This run uses the ASAP7 PDK with modified .lib files. The gates' delay, capacitance and power values were changed, so the results differ from those of the original ASAP7. The other PDK files (.lef, .gds, wire RC) are unchanged.

<file path="config.mk">
export PLATFORM = asap7
export DESIGN_NAME = dctlb_tlbi_seq
export DESIGN_NICKNAME = d
export VERILOG_FILES = /design/src/rtl/dctlb_tlbi_seq.sv
export SDC_FILE = /design/constraint.sdc
export NUM_CORES = 1
export LEC_CHECK = 0
export BUFFER_PORTS_ARGS = -buffer_cell BUFx2_ASAP7_75t_R
export CAP_MARGIN = 20
export CORE_UTILIZATION = 60
export CORNER = WC
export CTS_CLUSTER_DIAMETER = 8
export DETAILED_ROUTE_END_ITERATION = 12
export GPL_TIMING_DRIVEN = 0
export PLACE_DENSITY = 0.8
export SYNTH_ARGS = -nofsm -noshare
export SYNTH_HDL_FRONTEND = slang
export SYNTH_SLANG_ARGS = --single-unit
export WC_NLDM_LIB_FILES = /design/modified/asap7sc7p5t_AO_RVT_SS_nldm_211120.lib /design/modified/asap7sc7p5t_INVBUF_RVT_SS_nldm_220122.lib /design/modified/asap7sc7p5t_OA_RVT_SS_nldm_211120.lib /design/modified/asap7sc7p5t_SIMPLE_RVT_SS_nldm_211120.lib /design/modified/asap7sc7p5t_SEQ_RVT_SS_nldm_220123.lib
</file>
<file path="constraint.sdc">
# times in ps, capacitances in fF
create_clock -name clk -period 2000 [get_ports clk]
set_input_delay 200 -clock clk [delete_from_list [all_inputs] [get_ports clk]]
set_output_delay 200 -clock clk [all_outputs]
set_load 10 [all_outputs]
</file>
<file path="src/rtl/dctlb_tlbi_seq.sv">
// dctlb_tlbi_seq: buffers l2tlb TLBI messages and issues masked compare-invalidate commands to the dctlb, then acks.
// Ports: clk/reset; tlbi_valid/tlbi_retry/tlbi_kind/tlbi_vpn (from l2tlb);
// inv_valid/inv_retry/inv_index/inv_vpn/inv_mask (to dctlb array); ack_valid/ack_retry (to l2tlb).
module dctlb_tlbi_seq #(
  parameter int VPN_BITS   = 27,
  parameter int IDX_BITS   = 6,
  parameter int FIFO_DEPTH = 4
) (
  input  logic                clk,
  input  logic                reset,
  input  logic                tlbi_valid,
  output logic                tlbi_retry,
  input  logic [1:0]          tlbi_kind,
  input  logic [VPN_BITS-1:0] tlbi_vpn,
  output logic                inv_valid,
  input  logic                inv_retry,
  output logic [IDX_BITS-1:0] inv_index,
  output logic [VPN_BITS-1:0] inv_vpn,
  output logic [VPN_BITS-1:0] inv_mask,
  output logic                ack_valid,
  input  logic                ack_retry
);
  localparam int PW = $clog2(FIFO_DEPTH);
  localparam int NS = (VPN_BITS + IDX_BITS - 1) / IDX_BITS;
  typedef enum logic [1:0] {IDLE, SINGLE, SWEEP, ACK} state_t;
  state_t state;
  logic [1:0] fk [FIFO_DEPTH];
  logic [VPN_BITS-1:0] fv [FIFO_DEPTH];
  logic [PW-1:0] wp, rp;
  logic [PW:0] cnt;
  logic [IDX_BITS-1:0] sweep_cnt, hash;
  logic [1:0] hk;
  logic [VPN_BITS-1:0] hv, mask;
  logic [NS*IDX_BITS-1:0] ext;
  logic [4:0] sh;
  logic push, pop;
  assign tlbi_retry = cnt == (PW+1)'(FIFO_DEPTH);
  assign push = tlbi_valid && !tlbi_retry;
  assign pop = state == IDLE && cnt != '0;
  assign hk = fk[rp];
  assign hv = fv[rp];
  // Index hash over the head entry: XOR of IDX_BITS-wide VPN slices, top slice zero-extended.
  always_comb begin
    ext = '0;
    ext[VPN_BITS-1:0] = hv;
    hash = '0;
    for (int i = 0; i < NS; i++) hash = hash ^ ext[i*IDX_BITS +: IDX_BITS];
    sh = hk == 2'd0 ? 5'd0 : hk == 2'd1 ? 5'd9 : hk == 2'd2 ? 5'd10 : 5'd18;
    mask = {VPN_BITS{1'b1}} << sh;
  end
  always_ff @(posedge clk) begin
    if (push) begin
      fk[wp] <= tlbi_kind;
      fv[wp] <= tlbi_vpn;
    end
  end
  always_ff @(posedge clk) begin
    if (reset) begin
      wp <= '0;
      rp <= '0;
      cnt <= '0;
    end else begin
      wp <= wp + PW'(push);
      rp <= rp + PW'(pop);
      cnt <= cnt + (PW+1)'(push) - (PW+1)'(pop);
    end
  end
  // Command outputs are loaded at pop time so they come straight from flops.
  always_ff @(posedge clk) begin
    if (reset) begin
      state <= IDLE;
      sweep_cnt <= '0;
      inv_valid <= 1'b0;
      inv_index <= '0;
      inv_vpn <= '0;
      inv_mask <= '0;
      ack_valid <= 1'b0;
    end else begin
      case (state)
        IDLE: if (pop) begin
          state <= hk == 2'd0 ? SINGLE : SWEEP;
          sweep_cnt <= '0;
          inv_valid <= 1'b1;
          inv_index <= hk == 2'd0 ? hash : '0;
          inv_vpn <= hv & mask;
          inv_mask <= mask;
        end
        SINGLE: if (!inv_retry) begin
          state <= ACK;
          inv_valid <= 1'b0;
          inv_index <= '0;
          inv_vpn <= '0;
          inv_mask <= '0;
          ack_valid <= 1'b1;
        end
        SWEEP: if (!inv_retry) begin
          if (sweep_cnt == '1) begin
            state <= ACK;
            inv_valid <= 1'b0;
            inv_index <= '0;
            inv_vpn <= '0;
            inv_mask <= '0;
            ack_valid <= 1'b1;
          end else begin
            sweep_cnt <= sweep_cnt + 1'b1;
            inv_index <= sweep_cnt + 1'b1;
          end
        end
        ACK: if (!ack_retry) begin
          state <= IDLE;
          ack_valid <= 1'b0;
        end
        default: state <= IDLE;
      endcase
    end
  end
endmodule

</file>
<file path="asap7_excerpts/config.mk">
# Excerpt of asap7/config.mk
# A value set with ?= is a default, which the design's own settings replace.
export DONT_USE_CELLS          = *x1p*_ASAP7* *xp*_ASAP7*
export DONT_USE_CELLS          += SDF* ICG*
export MIN_ROUTING_LAYER       ?= M2
export MIN_CLK_ROUTING_LAYER   ?= M4
export MAX_ROUTING_LAYER       ?= M7
</file>
<file path="asap7_excerpts/tech.lef">
# Excerpt of asap7/lef/asap7_tech_1x_201209.lef
LAYER M2
  TYPE ROUTING ;
  DIRECTION HORIZONTAL ;
  WIDTH 0.018 ;
  PITCH 0.045 0.036 ;
END M2
LAYER M3
  TYPE ROUTING ;
  DIRECTION VERTICAL ;
  PITCH 0.036 ;
  WIDTH 0.018 ;
END M3
LAYER M4
  TYPE ROUTING ;
  DIRECTION HORIZONTAL ;
  PITCH 0.048 ;
  WIDTH 0.024 ;
END M4
LAYER M5
  TYPE ROUTING ;
  DIRECTION VERTICAL ;
  PITCH 0.048 ;
  WIDTH 0.024 ;
END M5
LAYER M6
  TYPE ROUTING ;
  DIRECTION HORIZONTAL ;
  PITCH 0.064 ;
  WIDTH 0.032 ;
END M6
LAYER M7
  TYPE ROUTING ;
  DIRECTION VERTICAL ;
  PITCH 0.064 ;
  WIDTH 0.032 ;
  TYPE ROUTING ;
  DIRECTION VERTICAL ;
END M7
# Excerpt of asap7/lef/asap7sc7p5t_28_R_1x_220121a.lef
SITE asap7sc7p5t
  CLASS CORE ;
  SIZE 0.054 BY 0.270 ;
END asap7sc7p5t
</file>
<file path="asap7_excerpts/setRC.tcl">
# Excerpt of asap7/setRC.tcl
# Resistance in kohm and capacitance in fF, per um of wire. Final timing uses extracted values instead.
set_layer_rc -layer M2 -resistance 4.62311E-02 -capacitance 1.84542E-01
set_layer_rc -layer M3 -resistance 3.63251E-02 -capacitance 1.53955E-01
set_layer_rc -layer M4 -resistance 2.03083E-02 -capacitance 1.89434E-01
set_layer_rc -layer M5 -resistance 1.93005E-02 -capacitance 1.71593E-01
set_layer_rc -layer M6 -resistance 1.18619E-02 -capacitance 1.76146E-01
set_layer_rc -layer M7 -resistance 1.25311E-02 -capacitance 1.47030E-01
set_wire_rc -signal -resistance 3.23151E-02 -capacitance 1.73323E-01
set_wire_rc -clock -resistance 5.13971E-02 -capacitance 1.44549E-01
</file>
<file path="asap7_excerpts/modified/cells.lib">
/* modified .lib (not the original values) */
/* An excerpt, not the whole library; the values are the modified ones that the flow read. It holds,
   for a selection of cell families, the type with the most total area after synthesis. Some cells
   of the worst setup path after synthesis are included. Some of that path's arcs have their delay
   table, with only the index points near the path's slews and loads. Of an arc's conditions, only
   those that set its delay on the path are kept. The other tables are samples, cut to their first
   index points. All files have the units and conditions of the first. Other cells, attributes and
   tables are omitted. */
/* /design/modified/asap7sc7p5t_AO_RVT_SS_nldm_211120.lib (modified) */
library (asap7sc7p5t_AO_RVT_SS_nldm_211120) {
  delay_model : table_lookup;
  capacitive_load_unit (1,ff);
  leakage_power_unit : "1pW";
  time_unit : "1ps";
  voltage_unit : "1V";
  nom_voltage : 0.63;
  lu_table_template (delay_template_7x7_x1) {
    variable_1 : input_net_transition;
    variable_2 : total_output_net_capacitance;
  }
  power_lut_template (power_template_7x7_x1) {
    variable_1 : input_transition_time;
    variable_2 : total_output_net_capacitance;
  }
  cell (AO21x1_ASAP7_75t_R) {
    area : 0.08748;
    leakage_power () {
      value : 877.564;
    }
    pin (Y) {
      direction : output;
      function : "(A1 * A2) + (B)";
      timing () {
        related_pin : "A1";
        timing_sense : positive_unate;
        timing_type : combinational;
        cell_rise (delay_template_7x7_x1) {
          index_1 ("5, 10, 20");
          index_2 ("0.72, 1.44, 2.88");
          values ( \
            "22.3227, 27.0728, 35.8243", \
            "23.465, 28.2179, 36.9682", \
            "25.6744, 30.3963, 39.1495" \
          );
        }
      }
      internal_power () {
        related_pin : "B";
        when : "(!A1 * !A2)";
        rise_power (power_template_7x7_x1) {
          index_1 ("5, 10, 20");
          index_2 ("0.72, 1.44");
          values ( \
            "0.0908241, 0.0938036", \
            "0.0881933, 0.091288", \
            "0.0833561, 0.0860944" \
          );
        }
      }
    }
    pin (A1) {
      direction : input;
      capacitance : 0.617407;
      rise_capacitance : 0.617407;
      fall_capacitance : 0.608472;
    }
    pin (A2) {
      direction : input;
      capacitance : 0.633902;
      rise_capacitance : 0.633617;
      fall_capacitance : 0.633902;
    }
    pin (B) {
      direction : input;
      capacitance : 0.634969;
      rise_capacitance : 0.630409;
      fall_capacitance : 0.634969;
    }
  }
}
/* /design/modified/asap7sc7p5t_INVBUF_RVT_SS_nldm_220122.lib (modified) */
library (asap7sc7p5t_INVBUF_RVT_SS_nldm_211120) {
  lu_table_template (delay_template_7x7_x1) {
    variable_1 : input_net_transition;
    variable_2 : total_output_net_capacitance;
  }
  cell (BUFx2_ASAP7_75t_R) {
    area : 0.0729;
    leakage_power () {
      value : 1169.26;
    }
    pin (Y) {
      direction : output;
      function : "A";
    }
    pin (A) {
      direction : input;
      capacitance : 0.481175;
      rise_capacitance : 0.481175;
      fall_capacitance : 0.481056;
    }
  }
  cell (BUFx3_ASAP7_75t_R) {
    area : 0.08748;
    pin (Y) {
      direction : output;
      function : "A";
      timing () {
        related_pin : "A";
        timing_sense : positive_unate;
        timing_type : combinational;
        cell_rise (delay_template_7x7_x1) {
          index_1 ("10, 20, 40, 80");
          index_2 ("11.52, 23.04");
          values ( \
            "56.266, 86.2843", \
            "60.7668, 90.7885", \
            "68.8852, 98.9473", \
            "81.1428, 111.098" \
          );
        }
      }
    }
    pin (A) {
      direction : input;
      capacitance : 0.558322;
      rise_capacitance : 0.558273;
      fall_capacitance : 0.558322;
    }
  }
  cell (INVx1_ASAP7_75t_R) {
    area : 0.04374;
    leakage_power () {
      value : 530.369;
    }
    pin (Y) {
      direction : output;
      function : "!A";
      timing () {
        related_pin : "A";
        timing_sense : negative_unate;
        timing_type : combinational;
        cell_rise (delay_template_7x7_x1) {
          index_1 ("5, 10");
          index_2 ("0.72, 1.44");
          values ( \
            "13.513, 19.8877", \
            "15.9195, 22.3381" \
          );
        }
      }
    }
    pin (A) {
      direction : input;
      capacitance : 0.654006;
      rise_capacitance : 0.654006;
      fall_capacitance : 0.653267;
    }
  }
}
/* /design/modified/asap7sc7p5t_OA_RVT_SS_nldm_211120.lib (modified) */
library (asap7sc7p5t_OA_RVT_SS_nldm_211120) {
  lu_table_template (delay_template_7x7_x1) {
    variable_1 : input_net_transition;
    variable_2 : total_output_net_capacitance;
  }
  cell (OA21x2_ASAP7_75t_R) {
    area : 0.10206;
    leakage_power () {
      value : 1722.02;
    }
    pin (Y) {
      direction : output;
      function : "(A1 * B) + (A2 * B)";
      timing () {
        related_pin : "A1";
        timing_sense : positive_unate;
        timing_type : combinational;
        cell_rise (delay_template_7x7_x1) {
          index_1 ("5, 10");
          index_2 ("1.44, 2.88, 5.76");
          values ( \
            "33.217, 39.5994, 50.7393", \
            "34.9012, 41.2925, 52.4359" \
          );
        }
      }
    }
    pin (A1) {
      direction : input;
      capacitance : 0.564306;
      rise_capacitance : 0.559164;
      fall_capacitance : 0.564306;
    }
    pin (A2) {
      direction : input;
      capacitance : 0.597216;
      rise_capacitance : 0.597216;
      fall_capacitance : 0.59636;
    }
    pin (B) {
      direction : input;
      capacitance : 0.584769;
      rise_capacitance : 0.584769;
      fall_capacitance : 0.578102;
    }
  }
}
/* /design/modified/asap7sc7p5t_SIMPLE_RVT_SS_nldm_211120.lib (modified) */
library (asap7sc7p5t_SIMPLE_RVT_SS_nldm_211120) {
  lu_table_template (delay_template_7x7_x1) {
    variable_1 : input_net_transition;
    variable_2 : total_output_net_capacitance;
  }
  power_lut_template (power_template_7x7_x1) {
    variable_1 : input_transition_time;
    variable_2 : total_output_net_capacitance;
  }
  cell (AND2x2_ASAP7_75t_R) {
    area : 0.08748;
    leakage_power () {
      value : 2010.03;
    }
    pin (Y) {
      direction : output;
      function : "(A * B)";
      timing () {
        related_pin : "B";
        timing_sense : positive_unate;
        timing_type : combinational;
        cell_rise (delay_template_7x7_x1) {
          index_1 ("20, 40");
          index_2 ("1.44, 2.88");
          values ( \
            "46.9932, 55.0963", \
            "55.9909, 64.061" \
          );
        }
      }
    }
    pin (A) {
      direction : input;
      capacitance : 0.434071;
      rise_capacitance : 0.434071;
      fall_capacitance : 0.424039;
    }
    pin (B) {
      direction : input;
      capacitance : 0.475676;
      rise_capacitance : 0.475191;
      fall_capacitance : 0.475676;
    }
  }
  cell (FAx1_ASAP7_75t_R) {
    area : 0.20412;
    leakage_power () {
      value : 1609.48;
    }
    pin (CON) {
      direction : output;
      function : "(!A * !B) + (!A * !CI) + (!B * !CI)";
      timing () {
        related_pin : "CI";
        timing_sense : negative_unate;
        timing_type : combinational;
        when : "(!A * B)";
        cell_rise (delay_template_7x7_x1) {
          index_1 ("20, 40, 80");
          index_2 ("0.72, 1.44");
          values ( \
            "45.1382, 58.5666", \
            "53.8042, 67.0321", \
            "69.0887, 84.8006" \
          );
        }
      }
    }
    pin (SN) {
      direction : output;
      function : "(A * B * !CI) + (A * !B * CI) + (!A * B * CI) + (!A * !B * !CI)";
    }
    pin (A) {
      direction : input;
      capacitance : 2.08496;
      rise_capacitance : 2.08496;
      fall_capacitance : 2.08087;
    }
    pin (B) {
      direction : input;
      capacitance : 2.28131;
      rise_capacitance : 2.28005;
      fall_capacitance : 2.28131;
    }
    pin (CI) {
      direction : input;
      capacitance : 1.73116;
      rise_capacitance : 1.72546;
      fall_capacitance : 1.73116;
    }
  }
  cell (NAND2x1_ASAP7_75t_R) {
    area : 0.08748;
    leakage_power () {
      value : 724.129;
    }
    pin (Y) {
      direction : output;
      function : "(!A) + (!B)";
      timing () {
        related_pin : "A";
        timing_sense : negative_unate;
        timing_type : combinational;
        cell_rise (delay_template_7x7_x1) {
          index_1 ("5, 10");
          index_2 ("0.72, 1.44");
          values ( \
            "19.6251, 25.8479", \
            "21.7807, 28.057" \
          );
        }
      }
    }
    pin (A) {
      direction : input;
      capacitance : 0.943397;
      rise_capacitance : 0.943397;
      fall_capacitance : 0.910268;
    }
    pin (B) {
      direction : input;
      capacitance : 0.942933;
      rise_capacitance : 0.942839;
      fall_capacitance : 0.942933;
    }
  }
  cell (NOR2x1_ASAP7_75t_R) {
    area : 0.08748;
    leakage_power () {
      value : 892.67;
    }
    pin (Y) {
      direction : output;
      function : "(!A * !B)";
      timing () {
        related_pin : "B";
        timing_sense : negative_unate;
        timing_type : combinational;
        cell_fall (delay_template_7x7_x1) {
          index_1 ("10, 20, 40, 80");
          index_2 ("0.72, 1.44, 2.88");
          values ( \
            "9.4884, 12.4749, 18.1968", \
            "12.3674, 15.4248, 21.1266", \
            "16.4782, 20.6414, 27.1438", \
            "22.3151, 28.1766, 37.0998" \
          );
        }
      }
      internal_power () {
        related_pin : "B";
        rise_power (power_template_7x7_x1) {
          index_1 ("5, 10");
          index_2 ("0.72, 1.44");
          values ( \
            "0.243526, 0.24707", \
            "0.236996, 0.241248" \
          );
        }
      }
    }
    pin (A) {
      direction : input;
      capacitance : 0.864989;
      rise_capacitance : 0.840045;
      fall_capacitance : 0.864989;
    }
    pin (B) {
      direction : input;
      capacitance : 0.879202;
      rise_capacitance : 0.879202;
      fall_capacitance : 0.877617;
    }
  }
  cell (OR2x2_ASAP7_75t_R) {
    area : 0.08748;
    leakage_power () {
      value : 1181.16;
    }
    pin (Y) {
      direction : output;
      function : "(A) + (B)";
      timing () {
        related_pin : "A";
        timing_sense : positive_unate;
        timing_type : combinational;
        cell_rise (delay_template_7x7_x1) {
          index_1 ("5, 10");
          index_2 ("1.44, 2.88, 5.76");
          values ( \
            "26.2397, 31.577, 41.2373", \
            "28.1338, 33.4662, 43.1568" \
          );
        }
      }
    }
    pin (A) {
      direction : input;
      capacitance : 0.534528;
      rise_capacitance : 0.525047;
      fall_capacitance : 0.534528;
    }
    pin (B) {
      direction : input;
      capacitance : 0.550108;
      rise_capacitance : 0.550108;
      fall_capacitance : 0.548971;
    }
  }
  cell (XNOR2x2_ASAP7_75t_R) {
    area : 0.16038;
    leakage_power () {
      value : 2295.97;
    }
    pin (Y) {
      direction : output;
      function : "(A * B) + (!A * !B)";
      timing () {
        related_pin : "B";
        timing_sense : negative_unate;
        timing_type : combinational;
        when : "!A";
        cell_rise (delay_template_7x7_x1) {
          index_1 ("10, 20, 40");
          index_2 ("1.44, 2.88, 5.76");
          values ( \
            "53.8968, 60.3389, 72.1748", \
            "57.5405, 63.9727, 75.8368", \
            "64.4585, 70.9016, 82.9264" \
          );
        }
        cell_fall (delay_template_7x7_x1) {
          index_1 ("40, 80, 160, 320");
          index_2 ("1.44, 2.88, 5.76");
          values ( \
            "75.4794, 82.3763, 93.4901", \
            "84.9844, 91.8414, 102.953", \
            "99.3625, 106.224, 117.294", \
            "120.093, 126.94, 138.069" \
          );
        }
      }
    }
    pin (A) {
      direction : input;
      capacitance : 0.866103;
      rise_capacitance : 0.865322;
      fall_capacitance : 0.866103;
    }
    pin (B) {
      direction : input;
      capacitance : 0.824439;
      rise_capacitance : 0.824439;
      fall_capacitance : 0.742702;
    }
  }
}
/* /design/modified/asap7sc7p5t_SEQ_RVT_SS_nldm_220123.lib (modified) */
library (asap7sc7p5t_SEQ_RVT_SS_nldm_220123) {
  lu_table_template (delay_template_7x7) {
    variable_1 : input_net_transition;
    variable_2 : total_output_net_capacitance;
  }
  power_lut_template (passive_power_template_7x1) {
    variable_1 : input_transition_time;
  }
  cell (DFFHQNx1_ASAP7_75t_R) {
    area : 0.2916;
    leakage_power () {
      value : 1479.67;
    }
    pin (QN) {
      direction : output;
      function : "IQN";
      timing () {
        related_pin : "CLK";
        timing_sense : non_unate;
        timing_type : rising_edge;
        cell_rise (delay_template_7x7) {
          index_1 ("5, 10");
          index_2 ("2.88, 5.76, 11.52");
          values ( \
            "127.337, 157.526, 211.865", \
            "129.922, 160.106, 214.449" \
          );
        }
      }
    }
    pin (CLK) {
      direction : input;
      capacitance : 0.455571;
      rise_capacitance : 0.455498;
      fall_capacitance : 0.455571;
      internal_power () {
        when : "(!D * !QN)";
        fall_power (passive_power_template_7x1) {
          index_1 ("5, 10, 20");
          values ( \
            "0.419711, 0.417755, 0.413945" \
          );
        }
      }
    }
    pin (D) {
      direction : input;
      capacitance : 0.535221;
      rise_capacitance : 0.535221;
      fall_capacitance : 0.52903;
    }
    ff (IQN,IQNN) {
      clocked_on : "CLK";
      next_state : "!D";
    }
  }
}
</file>
# results with the modified .lib
## Word-level counts from Yosys, hierarchy flattened

Memories as Yosys holds them, arrays and structs flattened. A register that Yosys moved wholly into a read port is not among the register bits.
Index checks and enable logic that the tools add are counted.

| storage, ports and cells | value |
|---|---|
| RAM bits | 116 |
| bits in registers | 77 |
| memories kept | 2 |
| bits of input ports | 34 |

Memories:

| memory | depth | width | read ports | clocked after memory_dff | write ports | RTL line | source |
|---|---|---|---|---|---|---|---|
| fv | 4 | 27 | 1 | 1 | 1 | 28 | `logic [VPN_BITS-1:0] fv [FIFO_DEPTH];` |
| fk | 4 | 2 | 1 | 1 | 1 | 27 | `logic [1:0] fk [FIFO_DEPTH];` |

| operators by class | value |
|---|---|
| add/subtract/negate cells | 5 |
| shifts and indexed selects | 1 |
| eq/ne operators | 13 |
| reductions and logical operators | 14 |
| bitwise logic cells | 5 |
| mux-type cells | 41 |

Operator list:

| operator | count |
|---|---|
| $pmux 27 s3 | 2 |
| $mux 27 | 5 |
| $mux 6 | 8 |
| $and 27x27->27 | 1 |
| $shl 27x5->27 const A | 1 |
| $pmux 6 s3 | 1 |
| $xor 6x6->6 | 3 |
| $mux 2 | 8 |
| $mux 5 | 3 |
| $reduce_and 5->1 | 3 |
| $ne 2x2->1 const B | 6 |
| $pmux 6 s2 | 1 |
| $mux 1 | 10 |
| $reduce_bool 3->1 | 3 |
| $pmux 2 s4 | 1 |
| $reduce_and 4->1 | 2 |
| $add 6x1->6 const B | 1 |
| $eq 2x2->1 const B | 3 |
| $eq 6x6->1 const B | 1 |
| $pmux 1 s3 | 2 |
| $xor 6x3->6 | 1 |
| $add 2x1->2 | 2 |
| $eq 2x1->1 const B | 2 |
| $logic_not 2->1 | 2 |
| other kinds (6) | 7 |

## Logic depth before layout (Yosys ltp)

| depth | value |
|---|---|
| depth in word-level cells | 8 |
| depth in mapped cells | 10 |

## Least setup slack after synthesis

No wires, ideal clock.

| path | value |
|---|---|
| path type | register -> register |
| start | register cnt[1] |
| end | register cnt[2] |
| slack | 1294.4 ps |
| arrival | 663.1 ps |
| cell stages (with the launch flop) | 10 |
| buffers on the path | 1 |
| cells stage by stage | DFFHQNx1 -> AND3x1 -> BUFx3 -> NOR2x2 -> XNOR2x2 -> NOR2x1 -> FAx1 -> XNOR2x2 -> XNOR2x2 -> AND2x2 |

| between the ends | value |
|---|---|
| longest elaborated chain between the ends | 5 |

RTL lines:

| item | RTL line | source |
|---|---|---|
| from (decl) | 30 | `logic [PW:0] cnt;` |
| from (signal assigned) | 65 | `cnt <= cnt + (PW+1)'(push) - (PW+1)'(pop);` |
| $eq 3x3->1 | 37 | `assign tlbi_retry = cnt == (PW+1)'(FIFO_DEPTH);` |
| net tlbi_retry | 12 | `output logic tlbi_retry,` |
| $logic_not 1->1 | 38 | `assign push = tlbi_valid && !tlbi_retry;` |
| $logic_and 1x1->1 | 38 |  |
| $add 3x1->3 | 65 |  |
| $sub 3x1->3 | 65 |  |

The timed path passes the listed nets, and every way through them passes these cells.
A chain may end at the register's enable or synchronous reset.

## Final worst setup path

| path | value |
|---|---|
| start | register cnt[1] |
| end | output port tlbi_retry |

| between the ends | value |
|---|---|
| longest elaborated chain between the ends | 1 |

RTL lines:

| item | RTL line |
|---|---|
| $eq 3x3->1 | 37 |
| to (decl) | 12 |

No other way between the ends.

## Cells and area after synthesis, for the excerpt's cell types

Cells by type:

| cell | count | area (sq um) |
|---|---|---|
| DFFHQNx1 | 169 | 49.280 |
| NOR2x1 | 134 | 11.722 |
| AO21x1 | 133 | 11.635 |
| AND2x2 | 87 | 7.611 |
| BUFx2 | 50 | 3.645 |
| OA21x2 | 29 | 2.960 |
| INVx1 | 61 | 2.668 |
| BUFx3 | 26 | 2.274 |
| NAND2x1 | 26 | 2.274 |
| OR2x2 | 11 | 0.962 |
| XNOR2x2 | 6 | 0.962 |
| FAx1 | 1 | 0.204 |
| other types (29) | 226 | 35.648 |
| all cells | 959 | 131.847 |

## Worst setup path after synthesis, arc by arc

No wires, ideal clock.

| start of the path | value |
|---|---|
| path type | register -> register |
| launch clock arrival | 0.0 ps |

Arcs:

| cell | arc | edges | input transition (ps) | output load (fF) | cell delay (ps) |
|---|---|---|---|---|---|
| DFFHQNx1 | CLK to QN | rise to rise | 0.0 | 5.99 | 157.2 |
| AND3x1 | A to Y | rise to rise | 143.4 | 0.56 | 86.0 |
| BUFx3 | A to Y | rise to rise | 31.2 | 11.77 | 66.0 |
| NOR2x2 | B to Y | rise to fall | 74.4 | 5.03 | 33.7 |
| XNOR2x2 | B to Y | fall to rise | 34.6 | 1.74 | 63.9 |
| NOR2x1 | B to Y | rise to fall | 27.7 | 1.73 | 18.6 |
| FAx1 | CI to CON | fall to rise | 38.8 | 0.82 | 55.2 |
| XNOR2x2 | B to Y | rise to fall | 107.4 | 0.74 | 86.6 |
| XNOR2x2 | B to Y | fall to rise | 21.2 | 0.48 | 53.6 |
| AND2x2 | B to Y | rise to rise | 20.9 | 0.54 | 42.3 |

| at the end point | value |
|---|---|
| arrival | 663.1 ps |
| required time | 1957.5 ps |
| slack | 1294.4 ps |

# results with the modified .lib
==> impl_metrics.xml <==
<?xml version="1.0" encoding="UTF-8"?>
<metrics>
  <group name="clock_network">
    <metric name="clock_tree.root_cell" unit="">BUFx4_ASAP7_75t_R</metric>
    <metric name="clk_path_buf_depth" unit="">2</metric>
    <metric name="cts_num_sinks" unit="">169</metric>
    <metric name="clock_latency_reported_for_the_late_side_of_the_worst_skew_pair" unit="ps">156</metric>
    <metric name="clock_tree.htree_level_count" unit="">4</metric>
    <metric name="cts_buffers" unit="">17</metric>
    <metric name="clk_pin_slew_worst_paths" unit="ps">32</metric>
    <metric name="cts_setup_buffers" unit="">0</metric>
    <metric name="clock_tree_from_tritoncts" unit="">built</metric>
    <metric name="cts_repair_resize_count" unit="">0</metric>
    <metric name="hold_buffers_post_cts" unit="">0</metric>
  </group>
  <group name="global_routing">
    <metric name="first_global_vias" unit="">8187</metric>
    <metric name="grt_pass1_wl" unit="um">4410</metric>
    <metric name="grt_use_total" unit="%">12.6</metric>
    <metric name="grt.overflow.total" unit="">0</metric>
    <metric name="grt_max_degree" unit="">17</metric>
  </group>
  <group name="detailed_routing">
    <metric name="finalWirelength" unit="um">2920</metric>
    <metric name="wirelength_m2" unit="um">1090</metric>
    <metric name="post-route-drc-count" unit="">0</metric>
    <metric name="drt_pre_antenna_iters" unit="">4</metric>
    <metric name="detailroute.wirelength.m3" unit="um">1420</metric>
    <metric name="drt_iter0_markers" unit="">199</metric>
    <metric name="post_drt_via_cell_ratio" unit="">7.69</metric>
    <metric name="antenna_violating_nets_post_route" unit="">0</metric>
    <metric name="routedWlPerCell" unit="um">2.45</metric>
    <metric name="vias" unit="">9180</metric>
    <metric name="routed-wl-m4" unit="um">325</metric>
  </group>
  <group name="pwr">
    <metric name="power_per_cell_area" unit="nW/um^2">3860</metric>
    <metric name="power.share.clock" unit="%">10.7</metric>
    <metric name="internal_power" unit="W">0.000317</metric>
    <metric name="swShare" unit="%">43.6</metric>
    <metric name="combinationalPowerShare" unit="%">59.0</metric>
    <metric name="seq_power_share" unit="%">30.3</metric>
    <metric name="p_leak" unit="nW">1060</metric>
    <metric name="p_sw" unit="W">0.000247</metric>
    <metric name="vdd.ir_drop.worst" unit="mV">1.60</metric>
  </group>
  <group name="critical_path">
    <metric name="crit_path_cell_chain" unit="">AND3x1 &gt; BUFx3 &gt; BUFx2</metric>
    <metric name="worst_ep_required" unit="ps">1800</metric>
    <metric name="crit_path_top_delay_cell" unit="">DFFHQNx1_ASAP7_75t_R</metric>
    <metric name="cp_max_fo" unit="">4</metric>
    <metric name="cp_data_arrival_time" unit="ps">534</metric>
    <metric name="critPathTopFamily" unit="">flip-flops</metric>
    <metric name="worst_path_largest_cell_delay" unit="ps">176</metric>
    <metric name="timing.critical_path.from_type" unit="">flip-flop</metric>
    <metric name="end_kind" unit="">output port</metric>
    <metric name="path_buf_inv" unit="">2</metric>
    <metric name="path_class" unit="">flip-flop to output port</metric>
    <metric name="reg2reg_setup_slack" unit="ps">1281</metric>
  </group>
  <group name="timing">
    <metric name="grt_setup_unrepaired" unit="">false</metric>
    <metric name="setup-tns-final" unit="ps">0</metric>
    <metric name="hold_violations" unit="">0</metric>
    <metric name="worst_slack" unit="ps">1266</metric>
    <metric name="worst_slew_pin_slew" unit="ps">158</metric>
    <metric name="highest_clock_rate" unit="GHz">1.36</metric>
    <metric name="period_needed" unit="ps">734</metric>
    <metric name="layout_worst_path_cycle_share" unit="%">36.7</metric>
    <metric name="worst_clock_skew" unit="ps">11.6</metric>
    <metric name="slew_viol_final" unit="">0</metric>
    <metric name="maxSlewHeadroom" unit="%">50.7</metric>
    <metric name="number_of_endpoints_failing_setup_at_the_final_stage" unit="">0</metric>
  </group>
  <group name="layout">
    <metric name="final-seq-area" unit="sq um">49.3</metric>
    <metric name="multiInputGateArea" unit="sq um">71.5</metric>
    <metric name="area_overhead_vs_synth" unit="%">11.1</metric>
    <metric name="number_of_inserted_diodes" unit="">0</metric>
    <metric name="fin_nets" unit="">1108</metric>
    <metric name="most-common-layout-cells" unit="">169 x DFFHQNx1_ASAP7_75t_R, 148 x BUFx2_ASAP7_75t_R, 134 x NOR2x1_ASAP7_75t_R, 133 x AO21x1_ASAP7_75t_R, 87 x AND2x2_ASAP7_75t_R</metric>
    <metric name="layout_commonest_cell" unit="">DFFHQNx1_ASAP7_75t_R</metric>
    <metric name="final_layout_size_suffix_gt1_share" unit="%">39.8</metric>
    <metric name="fillerInstances" unit="">1129</metric>
  </group>
  <group name="synth">
    <metric name="synth_compound_gate_area_share" unit="%">33.0</metric>
    <metric name="syn-num-nets" unit="">994</metric>
    <metric name="post_synth.cell_area_avg" unit="sq um">0.137</metric>
    <metric name="syn_area" unit="sq um">132</metric>
    <metric name="yosys.area_share.adder" unit="%">0.155</metric>
    <metric name="commonest_register_cell_after_synthesis" unit="">DFFHQNx1_ASAP7_75t_R</metric>
    <metric name="ys_seq_area_share" unit="%">37.4</metric>
    <metric name="ys_types" unit="">41</metric>
    <metric name="share_of_flip_flops_with_an_asynchronous_set_or_reset_after_synthesis" unit="%">0</metric>
    <metric name="postSynthCellCount" unit="">959</metric>
    <metric name="synth_seq_cells" unit="">169</metric>
    <metric name="post_synthesis_share_of_cell_area_spent_on_xor_and_xnor_gates" unit="%">1.09</metric>
    <metric name="post_synth_and_or_nand_nor_area_fraction" unit="%">20.0</metric>
    <metric name="combinational_family_with_the_most_area_after_synthesis" unit="">compound AO/OA/AOI/OAI gates</metric>
    <metric name="synth.yosys.warnings" unit="">1</metric>
  </group>
  <group name="floorplan">
    <metric name="ioPinCount" unit="">97</metric>
    <metric name="vertical_die_dimension" unit="um">16.8</metric>
    <metric name="fp_rows" unit="">54</metric>
    <metric name="die_width" unit="um">16.8</metric>
    <metric name="initial_core_util" unit="%">61.1</metric>
    <metric name="die-area" unit="sq um">283</metric>
    <metric name="floorplan.core_area" unit="sq um">216</metric>
  </group>
  <group name="placement">
    <metric name="hpwl" unit="um">2190</metric>
    <metric name="dp_worst_setup_slack" unit="ps">1284</metric>
    <metric name="place.port_buffers" unit="">95</metric>
    <metric name="place.gp.congestion" unit="">0.617</metric>
  </group>
  <group name="job">
    <metric name="max_cap_viol_count" unit="">0</metric>
  </group>
  <group name="run_status">
    <metric name="status" unit="">finished clean</metric>
  </group>
  <group name="hold_path">
    <metric name="worstHoldPathType" unit="">input port to flip-flop</metric>
  </group>
</metrics>
==> kinds of logic (layout without fill, tap and decap cells) <==
family,count (synthesis),in the layout
simple gates,291,291
xor+xnor,9,9
flops,169,169
buf+inv,154,281
compound gates,335,335
fa+ha+maj,1,1
==> final cells by class <==
class                      instances  share of cell area (%)
tap                              108                    2.15
clock buffer                      22                    2.61
clock inverter                    10                   0.547
timing repair buffer              95                    4.73
multi-input combinational        636                    48.8
sequential                       169                    33.6
buffer                            91                    5.62
inverter                          63                    1.92
==> flip-flops by register name, summed over array words and instances, names as in the netlist, 3 cells and up <==
signal     flops
cnt            3
inv_vpn       27
inv_index      6
fk             8
inv_mask       3
sweep_cnt      6
fv           108
==> cells in the mapped netlist (16+ instances only) <==
library cell          instances  area share, %
OA21x2_ASAP7_75t_R           29            2.2
AO221x1_ASAP7_75t_R          17            1.9
AND2x2_ASAP7_75t_R           87            5.8
NAND2x1_ASAP7_75t_R          26            1.7
OAI22x1_ASAP7_75t_R          16            1.8
AO21x1_ASAP7_75t_R          133            8.8
INVx1_ASAP7_75t_R            61            2.0
OA211x2_ASAP7_75t_R          18            1.6
DFFHQNx1_ASAP7_75t_R        169             37
BUFx2_ASAP7_75t_R            50            2.8
AO211x2_ASAP7_75t_R          48            8.5
AOI211x1_ASAP7_75t_R         34            4.5
BUFx3_ASAP7_75t_R            26            1.7
AOI21x1_ASAP7_75t_R          30            2.7
NOR2x1_ASAP7_75t_R          134            8.9
==> stage by stage <==
stage          hold WS, ps  util [%]  std cells  cell area, sq um  total power [W]
3_5_place_dp           110      65.8       1162               142         0.000506
4_1_cts               74.9      67.9       1194               147         0.000564
6_report              75.4      67.9       1194               147         0.000565
2_1_floorplan          105         -        959               132         0.000459
3_3_place_gp           109      65.8       1162               142         0.000502
5_1_grt               67.2      67.9       1194               147         0.000582
==> layer usage <==
metal | vias up | part of all wire [%] | GRT usage (%)
M6 | 0 | 0 | 0
M5 | 0 | 3.0 | 3.36
M7 | - | 0 | 0
M2 | 5041 | 37 | 29.3
M3 | 566 | 49 | 25.6
M4 | 78 | 11 | 2.70
M1 | 3495 | - | -
==> power groups by stage <==
stage / combinational (W) / sequential, W / clock, W
5_1_grt: 0.000345 / 0.000174 / 0.0000631
4_1_cts: 0.000332 / 0.000171 / 0.0000606
3_3_place_gp: 0.000328 / 0.000174 / 0
6_report: 0.000333 / 0.000171 / 0.0000605
2_1_floorplan: 0.000289 / 0.000170 / 0
3_5_place_dp: 0.000332 / 0.000174 / 0
==> path summary, 6_finish.rpt <==
kind | from | cells past startpoint | to
max | cnt[1] | 3 | tlbi_retry
min | tlbi_vpn[10] | 2 | fv[2][10]
max reg2reg | cnt[1] | 8 | cnt[2]
min reg2reg | ack_valid | 1 | ack_valid
No activity file was read; power rests on OpenSTA's default activity.
